The PDK used here is ASAP7 with modified .lib files: the timing, capacitance and power values were changed, while the .lef, .gds and wire RC files are unchanged. All results below are for the modified .lib, and differ from what the original PDK gives.

$ cat config.mk
export PLATFORM = asap7
export DESIGN_NAME = ttl_bus_driver_arb
export DESIGN_NICKNAME = d
export VERILOG_FILES = /design/src/rtl/ttl_bus_driver_arb.sv
export SDC_FILE = /design/constraint.sdc
export NUM_CORES = 1
export LEC_CHECK = 0
export ABC_CLOCK_PERIOD_IN_PS = 410
export BUFFER_PORTS_ARGS = -buffer_cell BUFx2_ASAP7_75t_R
export CORE_ASPECT_RATIO = 0.9
export CORE_MARGIN = 2
export CORE_UTILIZATION = 40
export CORNER = TC
export DETAILED_ROUTE_END_ITERATION = 10
export GPL_ROUTABILITY_DRIVEN = 1
export SLEW_MARGIN = 0
export SYNTH_ARGS = -nofsm -noshare
export SYNTH_HDL_FRONTEND = slang
export SYNTH_SLANG_ARGS = --single-unit
export TC_NLDM_LIB_FILES = /design/modified/asap7sc7p5t_AO_RVT_TT_nldm_211120.lib /design/modified/asap7sc7p5t_INVBUF_RVT_TT_nldm_220122.lib /design/modified/asap7sc7p5t_OA_RVT_TT_nldm_211120.lib /design/modified/asap7sc7p5t_SIMPLE_RVT_TT_nldm_211120.lib /design/modified/asap7sc7p5t_SEQ_RVT_TT_nldm_220123.lib
$ cat constraint.sdc
# times in ps, capacitances in fF
create_clock -name sysclk -period 410 [get_ports sysclk]
set_clock_uncertainty 5 [all_clocks]
set_input_delay 20.5 -clock sysclk [delete_from_list [all_inputs] [get_ports sysclk]]
set_output_delay 20.5 -clock sysclk [all_outputs]
set_load 1 [all_outputs]
$ cat src/rtl/ttl_bus_driver_arb.sv
// Shared-bus driver: CHANNELS active-low-enabled sources arbitrated onto one
// registered WIDTH-bit bus, with programmable dead cycles between owners.
module ttl_bus_driver_arb #(
  parameter int CHANNELS   = 2,
  parameter int WIDTH      = 4,
  parameter int TURNAROUND = 1,
  parameter int LATCH_MODE = 0,
  localparam int OWNER_W   = (CHANNELS > 1) ? $clog2(CHANNELS) : 1
) (
  input  logic                      sysclk,
  input  logic                      sys_rst,
  input  logic [CHANNELS-1:0]       g_n,
  input  logic [CHANNELS*WIDTH-1:0] a,
  output logic [WIDTH-1:0]          y,
  output logic                      oe,
  output logic [OWNER_W-1:0]        owner,
  output logic                      waiting
);

  typedef enum logic [1:0] {IDLE, DRIVE, TURN} state_t;

  state_t               state, state_d;
  logic [WIDTH-1:0]     y_d;
  logic                 oe_d, waiting_d;
  logic [OWNER_W-1:0]   owner_d;
  logic [3:0]           cnt, cnt_d;

  logic [CHANNELS-1:0]  req;
  logic                 any_req;
  logic [OWNER_W-1:0]   win;
  logic [WIDTH-1:0]     win_data, own_data;
  logic                 own_req, win_others, own_others;

  assign req     = ~g_n;
  assign any_req = |req;

  // Lowest index wins; scanning high-to-low lets the last hit be the winner.
  always_comb begin
    win        = '0;
    win_data   = '0;
    own_data   = '0;
    own_req    = 1'b0;
    win_others = 1'b0;
    own_others = 1'b0;
    for (int k = CHANNELS - 1; k >= 0; k--) begin
      if (req[k]) win = OWNER_W'(k);
    end
    for (int k = 0; k < CHANNELS; k++) begin
      if (win == OWNER_W'(k)) win_data = a[k*WIDTH +: WIDTH];
      else if (req[k])        win_others = 1'b1;
      if (owner == OWNER_W'(k)) begin
        own_data = a[k*WIDTH +: WIDTH];
        own_req  = req[k];
      end else if (req[k]) begin
        own_others = 1'b1;
      end
    end
  end

  always_comb begin
    state_d   = state;
    y_d       = '0;
    oe_d      = 1'b0;
    owner_d   = owner;
    waiting_d = 1'b0;
    cnt_d     = cnt;
    case (state)
      IDLE: begin
        if (any_req) begin
          state_d   = DRIVE;
          owner_d   = win;
          oe_d      = 1'b1;
          y_d       = win_data;
          waiting_d = win_others;
        end
      end
      DRIVE: begin
        if (own_req) begin
          oe_d      = 1'b1;
          y_d       = (LATCH_MODE != 0) ? y : own_data;
          waiting_d = own_others;
        end else if (TURNAROUND == 0) begin
          // Zero dead time: hand over on the release edge itself.
          if (any_req) begin
            owner_d   = win;
            oe_d      = 1'b1;
            y_d       = win_data;
            waiting_d = win_others;
          end else begin
            state_d = IDLE;
          end
        end else begin
          state_d = TURN;
          cnt_d   = 4'(TURNAROUND - 1);
        end
      end
      TURN: begin
        if (cnt != 4'd0) begin
          cnt_d = cnt - 4'd1;
        end else if (any_req) begin
          state_d   = DRIVE;
          owner_d   = win;
          oe_d      = 1'b1;
          y_d       = win_data;
          waiting_d = win_others;
        end else begin
          state_d = IDLE;
        end
      end
      default: state_d = IDLE;
    endcase
  end

  always_ff @(posedge sysclk or posedge sys_rst) begin
    if (sys_rst) begin
      state   <= IDLE;
      y       <= '0;
      oe      <= 1'b0;
      owner   <= '0;
      waiting <= 1'b0;
      cnt     <= '0;
    end else begin
      state   <= state_d;
      y       <= y_d;
      oe      <= oe_d;
      owner   <= owner_d;
      waiting <= waiting_d;
      cnt     <= cnt_d;
    end
  end

endmodule

$ cat asap7_excerpts/config.mk
# Some lines of asap7/config.mk
# The design's config.mk overrides what is set with ?=.
export DONT_USE_CELLS          = *x1p*_ASAP7* *xp*_ASAP7*
export DONT_USE_CELLS          += SDF* ICG*
export MIN_ROUTING_LAYER       ?= M2
export MIN_CLK_ROUTING_LAYER   ?= M4
export MAX_ROUTING_LAYER       ?= M7
$ cat asap7_excerpts/tech.lef
# Some lines of asap7/lef/asap7_tech_1x_201209.lef
LAYER M1
  TYPE ROUTING ;
  DIRECTION VERTICAL ;
  PITCH 0.036 ;
  WIDTH 0.018 ;
END M1
LAYER M2
  TYPE ROUTING ;
  DIRECTION HORIZONTAL ;
  WIDTH 0.018 ;
  PITCH 0.045 0.036 ;
END M2
LAYER M3
  TYPE ROUTING ;
  DIRECTION VERTICAL ;
  PITCH 0.036 ;
  WIDTH 0.018 ;
END M3
LAYER M4
  TYPE ROUTING ;
  DIRECTION HORIZONTAL ;
  PITCH 0.048 ;
  WIDTH 0.024 ;
END M4
LAYER M5
  TYPE ROUTING ;
  DIRECTION VERTICAL ;
  PITCH 0.048 ;
  WIDTH 0.024 ;
END M5
LAYER M6
  TYPE ROUTING ;
  DIRECTION HORIZONTAL ;
  PITCH 0.064 ;
  WIDTH 0.032 ;
END M6
LAYER M7
  TYPE ROUTING ;
  DIRECTION VERTICAL ;
  PITCH 0.064 ;
  WIDTH 0.032 ;
  TYPE ROUTING ;
  DIRECTION VERTICAL ;
END M7
# Some lines of asap7/lef/asap7sc7p5t_28_R_1x_220121a.lef
SITE asap7sc7p5t
  CLASS CORE ;
  SIZE 0.054 BY 0.270 ;
END asap7sc7p5t
$ cat asap7_excerpts/setRC.tcl
# Some lines of asap7/setRC.tcl
# kohm/um and fF/um, for estimates until the routed wires are extracted.
set_layer_rc -layer M2 -resistance 4.62311E-02 -capacitance 1.84542E-01
set_layer_rc -layer M3 -resistance 3.63251E-02 -capacitance 1.53955E-01
set_layer_rc -layer M4 -resistance 2.03083E-02 -capacitance 1.89434E-01
set_layer_rc -layer M5 -resistance 1.93005E-02 -capacitance 1.71593E-01
set_layer_rc -layer M6 -resistance 1.18619E-02 -capacitance 1.76146E-01
set_layer_rc -layer M7 -resistance 1.25311E-02 -capacitance 1.47030E-01
set_wire_rc -signal -resistance 3.23151E-02 -capacitance 1.73323E-01
set_wire_rc -clock -resistance 5.13971E-02 -capacitance 1.44549E-01
$ cat asap7_excerpts/modified/cells.lib
/* modified .lib (not the original values) */
/* An excerpt, not the whole library; the values are the modified ones that the flow read. Cells:
   for some kinds of gate, the type with the most total area after synthesis. It also covers part of
   the worst setup path after layout. Some of that path's arcs have their delay table, with only the
   index points near the path's slews and loads. Of an arc's conditions, only those that set its
   delay on the path are kept. The other tables are samples, cut to their first index points. All
   files have the units and conditions of the first. Everything else is left out. */
/* /design/modified/asap7sc7p5t_AO_RVT_TT_nldm_211120.lib (modified) */
library (asap7sc7p5t_AO_RVT_TT_nldm_211120) {
  delay_model : table_lookup;
  capacitive_load_unit (1,ff);
  leakage_power_unit : "1pW";
  time_unit : "1ps";
  voltage_unit : "1V";
  input_threshold_pct_fall : 50;
  input_threshold_pct_rise : 50;
  nom_voltage : 0.7;
  output_threshold_pct_fall : 50;
  output_threshold_pct_rise : 50;
  slew_lower_threshold_pct_fall : 10;
  slew_lower_threshold_pct_rise : 10;
  slew_upper_threshold_pct_fall : 90;
  slew_upper_threshold_pct_rise : 90;
  lu_table_template (delay_template_7x7_x1) {
    variable_1 : input_net_transition;
    variable_2 : total_output_net_capacitance;
  }
  power_lut_template (power_template_7x7_x1) {
    variable_1 : input_transition_time;
    variable_2 : total_output_net_capacitance;
  }
  cell (AO21x2_ASAP7_75t_R) {
    area : 0.10206;
    pin (Y) {
      direction : output;
      function : "(A1 * A2) + (B)";
      timing () {
        related_pin : "B";
        timing_sense : positive_unate;
        timing_type : combinational;
        when : "(!A1 * A2)";
        cell_fall (delay_template_7x7_x1) {
          index_1 ("5, 10");
          index_2 ("2.88, 5.76");
          values ( \
            "28.2767, 33.9159", \
            "29.5102, 35.1475" \
          );
        }
      }
    }
    pin (A1) {
      direction : input;
      capacitance : 0.662043;
    }
    pin (A2) {
      direction : input;
      capacitance : 0.680442;
    }
    pin (B) {
      direction : input;
      capacitance : 0.681211;
    }
  }
  cell (AO22x2_ASAP7_75t_R) {
    area : 0.1458;
    leakage_power () {
      value : 161.457;
    }
    pin (Y) {
      direction : output;
      function : "(A1 * A2) + (B1 * B2)";
      timing () {
        related_pin : "B2";
        timing_sense : positive_unate;
        timing_type : combinational;
        when : "(!A1 * A2 * B1)";
        cell_rise (delay_template_7x7_x1) {
          index_1 ("20, 40, 80");
          index_2 ("1.44, 2.88");
          values ( \
            "25.5271, 29.2289", \
            "30.8858, 34.6616", \
            "38.108, 41.9848" \
          );
        }
      }
      internal_power () {
        related_pin : "B2";
        when : "(!A1 * !A2 * B1)";
        rise_power (power_template_7x7_x1) {
          index_1 ("5, 10, 20");
          index_2 ("1.44, 2.88, 5.76");
          values ( \
            "0.243239, 0.255126, 0.267107", \
            "0.237567, 0.248648, 0.260746", \
            "0.224431, 0.23526, 0.246128" \
          );
        }
      }
    }
    pin (A1) {
      direction : input;
      capacitance : 0.607131;
    }
    pin (A2) {
      direction : input;
      capacitance : 0.664827;
    }
    pin (B1) {
      direction : input;
      capacitance : 0.64987;
    }
    pin (B2) {
      direction : input;
      capacitance : 0.69602;
    }
  }
}
/* /design/modified/asap7sc7p5t_INVBUF_RVT_TT_nldm_220122.lib (modified) */
library (asap7sc7p5t_INVBUF_RVT_TT_nldm_211120) {
  lu_table_template (delay_template_7x7_x1) {
    variable_1 : input_net_transition;
    variable_2 : total_output_net_capacitance;
  }
  cell (BUFx6f_ASAP7_75t_R) {
    area : 0.1458;
    leakage_power () {
      value : 229.192;
    }
    pin (Y) {
      direction : output;
      function : "A";
      timing () {
        related_pin : "A";
        timing_sense : positive_unate;
        timing_type : combinational;
        cell_rise (delay_template_7x7_x1) {
          index_1 ("5, 10, 20");
          index_2 ("2.88, 5.76");
          values ( \
            "10.1353, 11.8062", \
            "11.3297, 12.9971", \
            "13.6106, 15.2712" \
          );
        }
      }
    }
    pin (A) {
      direction : input;
      capacitance : 1.08258;
    }
  }
  cell (INVx1_ASAP7_75t_R) {
    area : 0.04374;
    leakage_power () {
      value : 57.2979;
    }
    pin (Y) {
      direction : output;
      function : "!A";
      timing () {
        related_pin : "A";
        timing_sense : negative_unate;
        timing_type : combinational;
        cell_rise (delay_template_7x7_x1) {
          index_1 ("5, 10");
          index_2 ("0.72, 1.44, 2.88");
          values ( \
            "5.52572, 7.873, 12.4604", \
            "6.95949, 9.29272, 13.8503" \
          );
        }
      }
    }
    pin (A) {
      direction : input;
      capacitance : 0.52074;
    }
  }
}
/* /design/modified/asap7sc7p5t_OA_RVT_TT_nldm_211120.lib (modified) */
library (asap7sc7p5t_OA_RVT_TT_nldm_211120) {
  lu_table_template (delay_template_7x7_x1) {
    variable_1 : input_net_transition;
    variable_2 : total_output_net_capacitance;
  }
  cell (OAI21x1_ASAP7_75t_R) {
    area : 0.11664;
    leakage_power () {
      value : 93.857;
    }
    pin (Y) {
      direction : output;
      function : "(!A1 * !A2) + (!B)";
      timing () {
        related_pin : "A1";
        timing_sense : negative_unate;
        timing_type : combinational;
        cell_rise (delay_template_7x7_x1) {
          index_1 ("5, 10, 20");
          index_2 ("0.72, 1.44");
          values ( \
            "8.88518, 11.336", \
            "10.1898, 12.6652", \
            "12.8959, 15.4998" \
          );
        }
      }
    }
    pin (A1) {
      direction : input;
      capacitance : 1.02341;
    }
    pin (A2) {
      direction : input;
      capacitance : 0.876297;
    }
    pin (B) {
      direction : input;
      capacitance : 1.15063;
    }
  }
}
/* /design/modified/asap7sc7p5t_SIMPLE_RVT_TT_nldm_211120.lib (modified) */
library (asap7sc7p5t_SIMPLE_RVT_TT_nldm_211120) {
  lu_table_template (delay_template_7x7_x1) {
    variable_1 : input_net_transition;
    variable_2 : total_output_net_capacitance;
  }
  power_lut_template (power_template_7x7_x1) {
    variable_1 : input_transition_time;
    variable_2 : total_output_net_capacitance;
  }
  cell (AND2x2_ASAP7_75t_R) {
    area : 0.08748;
    leakage_power () {
      value : 122.825;
    }
    pin (Y) {
      direction : output;
      function : "(A * B)";
      internal_power () {
        related_pin : "B";
        rise_power (power_template_7x7_x1) {
          index_1 ("5, 10, 20");
          index_2 ("1.44, 2.88");
          values ( \
            "0.222373, 0.23244", \
            "0.218078, 0.228035", \
            "0.210341, 0.21612" \
          );
        }
      }
    }
    pin (A) {
      direction : input;
      capacitance : 0.468826;
    }
    pin (B) {
      direction : input;
      capacitance : 0.510532;
    }
  }
  cell (AND2x4_ASAP7_75t_R) {
    area : 0.1458;
    pin (Y) {
      direction : output;
      function : "(A * B)";
      timing () {
        related_pin : "A";
        timing_sense : positive_unate;
        timing_type : combinational;
        cell_fall (delay_template_7x7_x1) {
          index_1 ("40, 80");
          index_2 ("2.88, 5.76, 11.52");
          values ( \
            "25.1565, 27.639, 31.9192", \
            "32.7687, 35.5158, 39.9548" \
          );
        }
      }
    }
    pin (A) {
      direction : input;
      capacitance : 0.992135;
    }
    pin (B) {
      direction : input;
      capacitance : 0.956824;
    }
  }
  cell (NAND3x2_ASAP7_75t_R) {
    area : 0.2916;
    leakage_power () {
      value : 262.048;
    }
    pin (Y) {
      direction : output;
      function : "(!A) + (!B) + (!C)";
      timing () {
        related_pin : "C";
        timing_sense : negative_unate;
        timing_type : combinational;
        cell_rise (delay_template_7x7_x1) {
          index_1 ("20, 40, 80");
          index_2 ("2.88, 5.76, 11.52");
          values ( \
            "19.4453, 24.6196, 34.5938", \
            "25.8339, 31.0356, 41.0594", \
            "35.4533, 42.4373, 53.8443" \
          );
        }
      }
    }
    pin (A) {
      direction : input;
      capacitance : 3.04042;
    }
    pin (B) {
      direction : input;
      capacitance : 2.97203;
    }
    pin (C) {
      direction : input;
      capacitance : 2.74237;
    }
  }
  cell (NOR2x1_ASAP7_75t_R) {
    area : 0.08748;
    leakage_power () {
      value : 45.1345;
    }
    pin (Y) {
      direction : output;
      function : "(!A * !B)";
      timing () {
        related_pin : "A";
        timing_sense : negative_unate;
        timing_type : combinational;
        cell_rise (delay_template_7x7_x1) {
          index_1 ("5, 10, 20");
          index_2 ("0.72, 1.44");
          values ( \
            "9.02126, 11.7484", \
            "10.4828, 13.2314", \
            "12.8032, 15.8618" \
          );
        }
      }
    }
    pin (A) {
      direction : input;
      capacitance : 1.04141;
    }
    pin (B) {
      direction : input;
      capacitance : 1.05787;
    }
  }
  cell (OR2x2_ASAP7_75t_R) {
    area : 0.08748;
    leakage_power () {
      value : 109.636;
    }
    pin (Y) {
      direction : output;
      function : "(A) + (B)";
      timing () {
        related_pin : "A";
        timing_sense : positive_unate;
        timing_type : combinational;
        cell_rise (delay_template_7x7_x1) {
          index_1 ("5, 10");
          index_2 ("1.44, 2.88, 5.76");
          values ( \
            "12.3355, 14.5847, 18.6084", \
            "13.5117, 15.7716, 19.7971" \
          );
        }
      }
    }
    pin (A) {
      direction : input;
      capacitance : 0.461112;
    }
    pin (B) {
      direction : input;
      capacitance : 0.473895;
    }
  }
  cell (TIEHIx1_ASAP7_75t_R) {
    area : 0.04374;
    leakage_power () {
      value : 0.569941;
    }
    pin (H) {
      direction : output;
      function : "1";
    }
  }
  cell (XNOR2x2_ASAP7_75t_R) {
    area : 0.16038;
    leakage_power () {
      value : 215.249;
    }
    pin (Y) {
      direction : output;
      function : "(A * B) + (!A * !B)";
      timing () {
        related_pin : "A";
        timing_sense : positive_unate;
        timing_type : combinational;
        when : "B";
        cell_rise (delay_template_7x7_x1) {
          index_1 ("5, 10");
          index_2 ("1.44, 2.88, 5.76");
          values ( \
            "11.8424, 13.8409, 17.2731", \
            "12.4668, 14.4651, 17.8979" \
          );
        }
      }
    }
    pin (A) {
      direction : input;
      capacitance : 1.08937;
    }
    pin (B) {
      direction : input;
      capacitance : 1.05319;
    }
  }
}
/* /design/modified/asap7sc7p5t_SEQ_RVT_TT_nldm_220123.lib (modified) */
library (asap7sc7p5t_SEQ_RVT_TT_nldm_220123) {
  lu_table_template (delay_template_7x7) {
    variable_1 : input_net_transition;
    variable_2 : total_output_net_capacitance;
  }
  power_lut_template (passive_power_template_7x1) {
    variable_1 : input_transition_time;
  }
  cell (DFFASRHQNx1_ASAP7_75t_R) {
    area : 0.37908;
    leakage_power () {
      value : 300.097;
    }
    pin (QN) {
      direction : output;
      function : "IQN";
      timing () {
        related_pin : "CLK";
        timing_sense : non_unate;
        timing_type : rising_edge;
        cell_fall (delay_template_7x7) {
          index_1 ("5, 10, 20, 40");
          index_2 ("5.76, 11.52");
          values ( \
            "65.3227, 82.8306", \
            "66.7233, 84.2351", \
            "69.4475, 86.9608", \
            "74.0416, 91.5673" \
          );
        }
      }
    }
    pin (CLK) {
      direction : input;
      capacitance : 0.499931;
      internal_power () {
        when : "(!D * !RESETN * !SETN * !QN)";
        rise_power (passive_power_template_7x1) {
          index_1 ("5, 10");
          values ( \
            "0.501986, 0.496523" \
          );
        }
      }
    }
    pin (D) {
      direction : input;
      capacitance : 0.606613;
    }
    pin (RESETN) {
      direction : input;
      capacitance : 0.798973;
    }
    pin (SETN) {
      direction : input;
      capacitance : 1.16581;
    }
    ff (IQN,IQNN) {
      clear : "!SETN";
      clocked_on : "CLK";
      next_state : "!D";
      preset : "!RESETN";
    }
  }
}
The following results are with the modified .lib, not the original.
== Word-level counts from Yosys, hierarchy flattened ==
Index checks and enable logic that the tools add are counted.

* Logic and storage cells: 57
* Output and inout bits: 7
* Input port bits: 12
* Flip-flop bits (word level): 13

* Muxes and demuxes: 35
* Add/sub/neg operators: 1
* Reduce and logical (&&, ||, !) cells: 8
* Bitwise operators: 1
* Equality and inequality tests: 6

{| class="wikitable"
|+ Operators with widths
! kind !! number
|-
| $mux 4 || 7
|-
| $mux 1 || 19
|-
| $pmux 4 s3 || 1
|-
| $ne 2x2->1 const B || 4
|-
| $pmux 4 s2 || 1
|-
| $mux 2 || 3
|-
| $pmux 1 s3 || 2
|-
| $pmux 2 s3 || 1
|-
| $reduce_and 3->1 || 2
|-
| $reduce_bool 2->1 || 2
|-
| $reduce_bool 4->1 || 1
|-
| $sub 4x1->4 const B || 1
|-
| $eq 2x1->1 const B || 1
|-
| $eq 2x2->1 const B || 1
|-
| $logic_not 2->1 || 1
|-
| $not 2->2 || 1
|-
| $pmux 1 s2 || 1
|-
| $reduce_and 2->1 || 1
|-
| $reduce_or 2->1 || 1
|}

== Longest topological paths before layout ==
* Depth after elaboration: 9
* Mapped depth: 5
* Depth with buffers taken out: 4

== Worst setup path before layout ==
OpenSTA, ideal clock, no wires.

* Kind: register to register
* Start point: reg owner
* End point: reg cnt[1]
* Cell stages (with the launch flop): 6
* Setup time: 15.3 ps
* Data required time: 389.7 ps
* Buffers on the path: 1
* Clock period less this slack: 172.4 ps
* Path slack: 237.6 ps
* Arrival: 152.1 ps
* Cells stage by stage: DFFASRHQNx1 -> BUFx6f -> AND2x4 -> AO21x2 -> NAND3x2 -> AO22x2

* Word-level cells in the longest chain between the ends: 3

{| class="wikitable"
|+ RTL lines
! what !! RTL line !! text
|-
| start, declared || 16 || <nowiki>output logic [OWNER_W-1:0] owner,</nowiki>
|-
| start signal, assigned || 126 || <nowiki>owner <= owner_d;</nowiki>
|-
| $mux 1 || 51 || <nowiki>if (owner == OWNER_W'(k)) begin</nowiki>
|-
| $ne 2x2->1 (no line) || n/a ||
|-
| $reduce_and 3->1 (no line) || n/a ||
|-
| end signal, assigned || 128 || <nowiki>cnt <= cnt_d;</nowiki>
|-
| end, declared || 26 || <nowiki>logic [3:0] cnt, cnt_d;</nowiki>
|}

Every way passes these cells.
A chain may end at the register's enable or synchronous reset.

== Worst setup path after layout ==
Same ends and word-level chain as after synthesis.

== Cells and area after synthesis, for the excerpt's cell types ==
{| class="wikitable"
|+ Cells by type
! cell !! number !! total area (um^2)
|-
| DFFASRHQNx1 || 13 || 4.928
|-
| AO22x2 || 5 || 0.729
|-
| AND2x2 || 5 || 0.437
|-
| INVx1 || 10 || 0.437
|-
| BUFx6f || 2 || 0.292
|-
| NAND3x2 || 1 || 0.292
|-
| OAI21x1 || 2 || 0.233
|-
| AO21x2 || 2 || 0.204
|-
| NOR2x1 || 2 || 0.175
|-
| XNOR2x2 || 1 || 0.160
|-
| AND2x4 || 1 || 0.146
|-
| OR2x2 || 1 || 0.087
|-
| TIEHIx1 || 1 || 0.044
|-
| types not in the excerpt (14) || 29 || 2.989
|-
| total || 75 || 11.154
|}

== Cell delays on the worst setup path of the routed design ==
Extracted parasitics: loads include the wires, and delays are computed at the effective capacitance, not at the whole load.

* Kind: register to register
* Clock arrival at the launching flip-flop: 28.8 ps

{| class="wikitable"
|+ Arcs
! cell !! timing arc !! transitions !! wire delay to the input (ps) !! slew at the input (ps) !! fanout !! load (fF) !! arc delay (ps) !! arrival at the output (ps)
|-
| DFFASRHQNx1 || CLK to QN || rise to fall || 0.0 || 18.6 || 7 || 5.83 || 69.1 || 97.9
|-
| AND2x4 || A to Y || fall to fall || 0.3 || 47.2 || 1 || 0.71 || 24.6 || 122.8
|-
| AO21x2 || B to Y || fall to fall || 0.1 || 6.1 || 3 || 5.74 || 33.8 || 156.7
|-
| NAND3x2 || C to Y || fall to rise || 0.6 || 25.8 || 4 || 3.42 || 22.2 || 179.5
|-
| AO22x2 || B2 to Y || rise to rise || 0.3 || 30.1 || 1 || 0.74 || 26.4 || 206.2
|}

* Arrival: 206.2 ps
* Data required time: 421.2 ps
* Path slack: 214.9 ps

The following results are with the modified .lib, not the original.
==> results_dict.tcl <==
set metrics [dict create \
    status "completed" \
    setup_violations 0 \
    hold_class "in -> async" \
    place.gp.congestion 0.500 \
    fp-row-count 17 \
    area_delta_synth_final_pct 24.7 \
    maxCapViolCount 0 \
    setup_slack_ps 215 \
    path_buf_inv 0 \
    min_period_over_period_pct 47.6 \
    path_class "reg -> reg" \
    hpwl_um 158 \
    drc 0 \
    drive_gt1_share_pct 41.5 \
    finalWirelength_um 190 \
    cp_max_fo 7 \
    vias 739 \
    drt_iter0_markers 14 \
    start_util_pct 44.1 \
    ys_seq_elements 13 \
    synthesis.area_sq_um 11.2 \
    ff2ff_path_depth 4 \
    max_freq_mhz 5130 \
    worst_pin_slew_ps 92.3 \
    cts_tree "built" \
    report.final.slew_viol_count 0 \
    routedWlPerCell_um 1.36 \
    fin_crit_ps 195 \
    grt_pass1_wl_um 314 \
    syn_area_per_cell_sq_um 0.149 \
    ctsHoldBuffers 0 \
    p_clk_share_pct 11.6 \
    cts_setup_buffers 0 \
    post-place-cells 136 \
    clockRootBuffer "BUFx2" \
    setup_tns_ps 0 \
    grtUsagem4_pct 2.58 \
    cts_made_buffers 3 \
    dpl_cell_area_sq_um 13.6 \
    layout.cells.non_filler 140 \
    crit_family "flip-flops" \
    design_area_sq_um 13.9 \
    p_sw_share_pct 29.2 \
    dieWidth_um 9.57 \
    arrival_ps 206 \
    syn_inst 75 \
    vias_per_cell 5.28 \
    critPathRequiredTime_ps 421 \
    ctsResizeCount 0 \
    clkTransAtPathRegs_ps 19 \
    grt_max_degree 14 \
    cp_slowest_cell "DFFASRHQNx1" \
    synth_seq_area_share_pct 44.2 \
    clock_latency_ps 29 \
    io_buffers 18 \
    crit_chain "AND2x4 -> AO21x2 -> NAND3x2 -> AO22x2" \
    grt.total_usage_pct 2.91 \
    hold_viol 0 \
    htree_levels 1 \
    cts_buffer_depth 2 \
    irDropWorstVdd_mv 6.04 \
    rsz0062_at_grt "no" \
    leakage_nw 7.29 \
    synth_cell_type_count 27 \
    r2r_end "cnt[1]" \
    ys_warn_count 1 \
    slowest_delay_ps 69 \
    end_kind "register" \
    p_sw_w 0.0000691 \
    p_per_area_nw_per_um2 17000 \
    grt_busiest_layer "M2" \
    seqPwrFrac_pct 45.2 \
    cts.sink_count 13 \
    grt.m2_usage_pct 6.24 \
    grt_pass1_vias 703 \
    reg2reg_slack_ps 215 \
    fp.dieH_um 9.01 \
    cp-start-kind "register" \
    diodes 0 \
    grt-ovfl-total 0 \
    combPwrFrac_pct 43.2 \
    max-slew-margin-rel_pct 71.2 \
    finish.net_count 119 \
    dr.pass1.iters 2 \
    die_area_sq_um 86.2 \
    use_m3_pct 4.36 \
    pre_cts_ws_ps 218 \
    ant_nets 0 \
    internal-power_w 0.000167 \
    io_pins 19 \
    core_area_sq_um 25.3 \
    rr_startpoint "owner" \
]
==> worst max path at each step <==
stage | from | end | slack, ps | cells past startpoint
after floorplan | owner | cnt[1] | 238 | 5
after global placement | owner | cnt[1] | 219 | 4
after detailed placement | owner | cnt[1] | 218 | 4
after CTS | owner | cnt[1] | 215 | 4
after global routing | owner | cnt[1] | 211 | 4
final | owner | cnt[1] | 215 | 4
==> routing by layer <==
layer	wire, um	share of wire (%)
M2	81	43
M6	0	0
M7	0	0
M5	9	4.7
M4	26	14
M3	73	38
==> power groups by stage <==
| stage | Combinational [W] | Clock [W] | Sequential, W |
|---|---|---|---|
| after global placement | 0.000103 | 0 | 0.000109 |
| final | 0.000102 | 0.0000274 | 0.000107 |
| after CTS | 0.000103 | 0.0000281 | 0.000107 |
| after floorplan | 0.0000957 | 0 | 0.0000995 |
| after detailed placement | 0.000103 | 0 | 0.000109 |
| after global routing | 0.000106 | 0.0000295 | 0.000108 |
==> synth_stat cells <==
library cell   n  share of area [%]
INVx1         10                3.9
AOI21x1        2                2.1
AO21x2         2                1.8
NAND2x1        3                2.4
NAND3x2        1                2.6
OAI22x1        1                1.3
OA21x2         2                1.8
TIEHIx1        1               0.39
OAI21x1        2                2.1
XNOR2x2        1                1.4
BUFx6f         2                2.6
NOR2x1         2                1.6
NOR3x1         1                1.4
AND2x2         5                3.9
AND2x4         1                1.3
AO21x1         8                6.3
AO22x2         5                6.5
NOR2x2         1                1.3
AND4x1         2                1.8
AND4x2         1                1.0
OR3x1          1               0.78
DFFASRHQNx1   13                 44
OR2x2          1               0.78
AO22x1         4                4.7
INVx2          1               0.52
BUFx2          1               0.65
INVx3          1               0.65
==> cell families after synthesis <==
logic type / synth area share, %
buf+inv: 8.37
xor+xnor: 1.44
other cells: 0.392
simple gates: 19.0
flops: 44.2
compound gates: 26.7
==> flip-flops by register name, summed over array words and instances, names as in the netlist <==
signal   cells
state        2
cnt          4
y            4
owner        1
waiting      1
oe           1
==> stage by stage <==
step	util (%)	hold slack (ps)	total power (W)
floorplan	-	22.5	0.000195
global placement	53.9	39.0	0.000212
detailed placement	53.9	39.3	0.000212
CTS	55.0	5.87	0.000238
global route	55.0	6.34	0.000244
finish	55.0	4.96	0.000236
==> cell usage in the layout (no fill, tap or decap) <==
master and instances:
AND4x1 2, OAI22x1 1, NOR2x2 1, OR2x2 1, TIEHIx1 13, AO21x1 8, DFFASRHQNx1 13, AND2x4 1
BUFx2 21, INVx1 10, AND4x2 1, NOR2x1 2, XNOR2x2 1, INVx3 2, NAND2x1 3, AOI21x1 2
AO21x2 2, OR3x1 1, NOR3x1 1, AO22x1 4, OA21x2 2, NAND3x2 1, AND2x2 5, OAI21x1 2
AO22x2 5, INVx2 1
==> cell type report <==
| class | instances | area [sq um] |
|---|---|---|
| fill | 131 | 11.4 |
| multi-input combinational | 46 | 5.25 |
| sequential | 13 | 4.93 |
| timing repair buffer | 18 | 1.31 |
| tap | 34 | 0.991 |
| inverter | 12 | 0.569 |
| tie | 13 | 0.569 |
| clock buffer | 3 | 0.219 |
| clock inverter | 1 | 0.0729 |
Note: power is estimated with default switching activity, not from simulation.
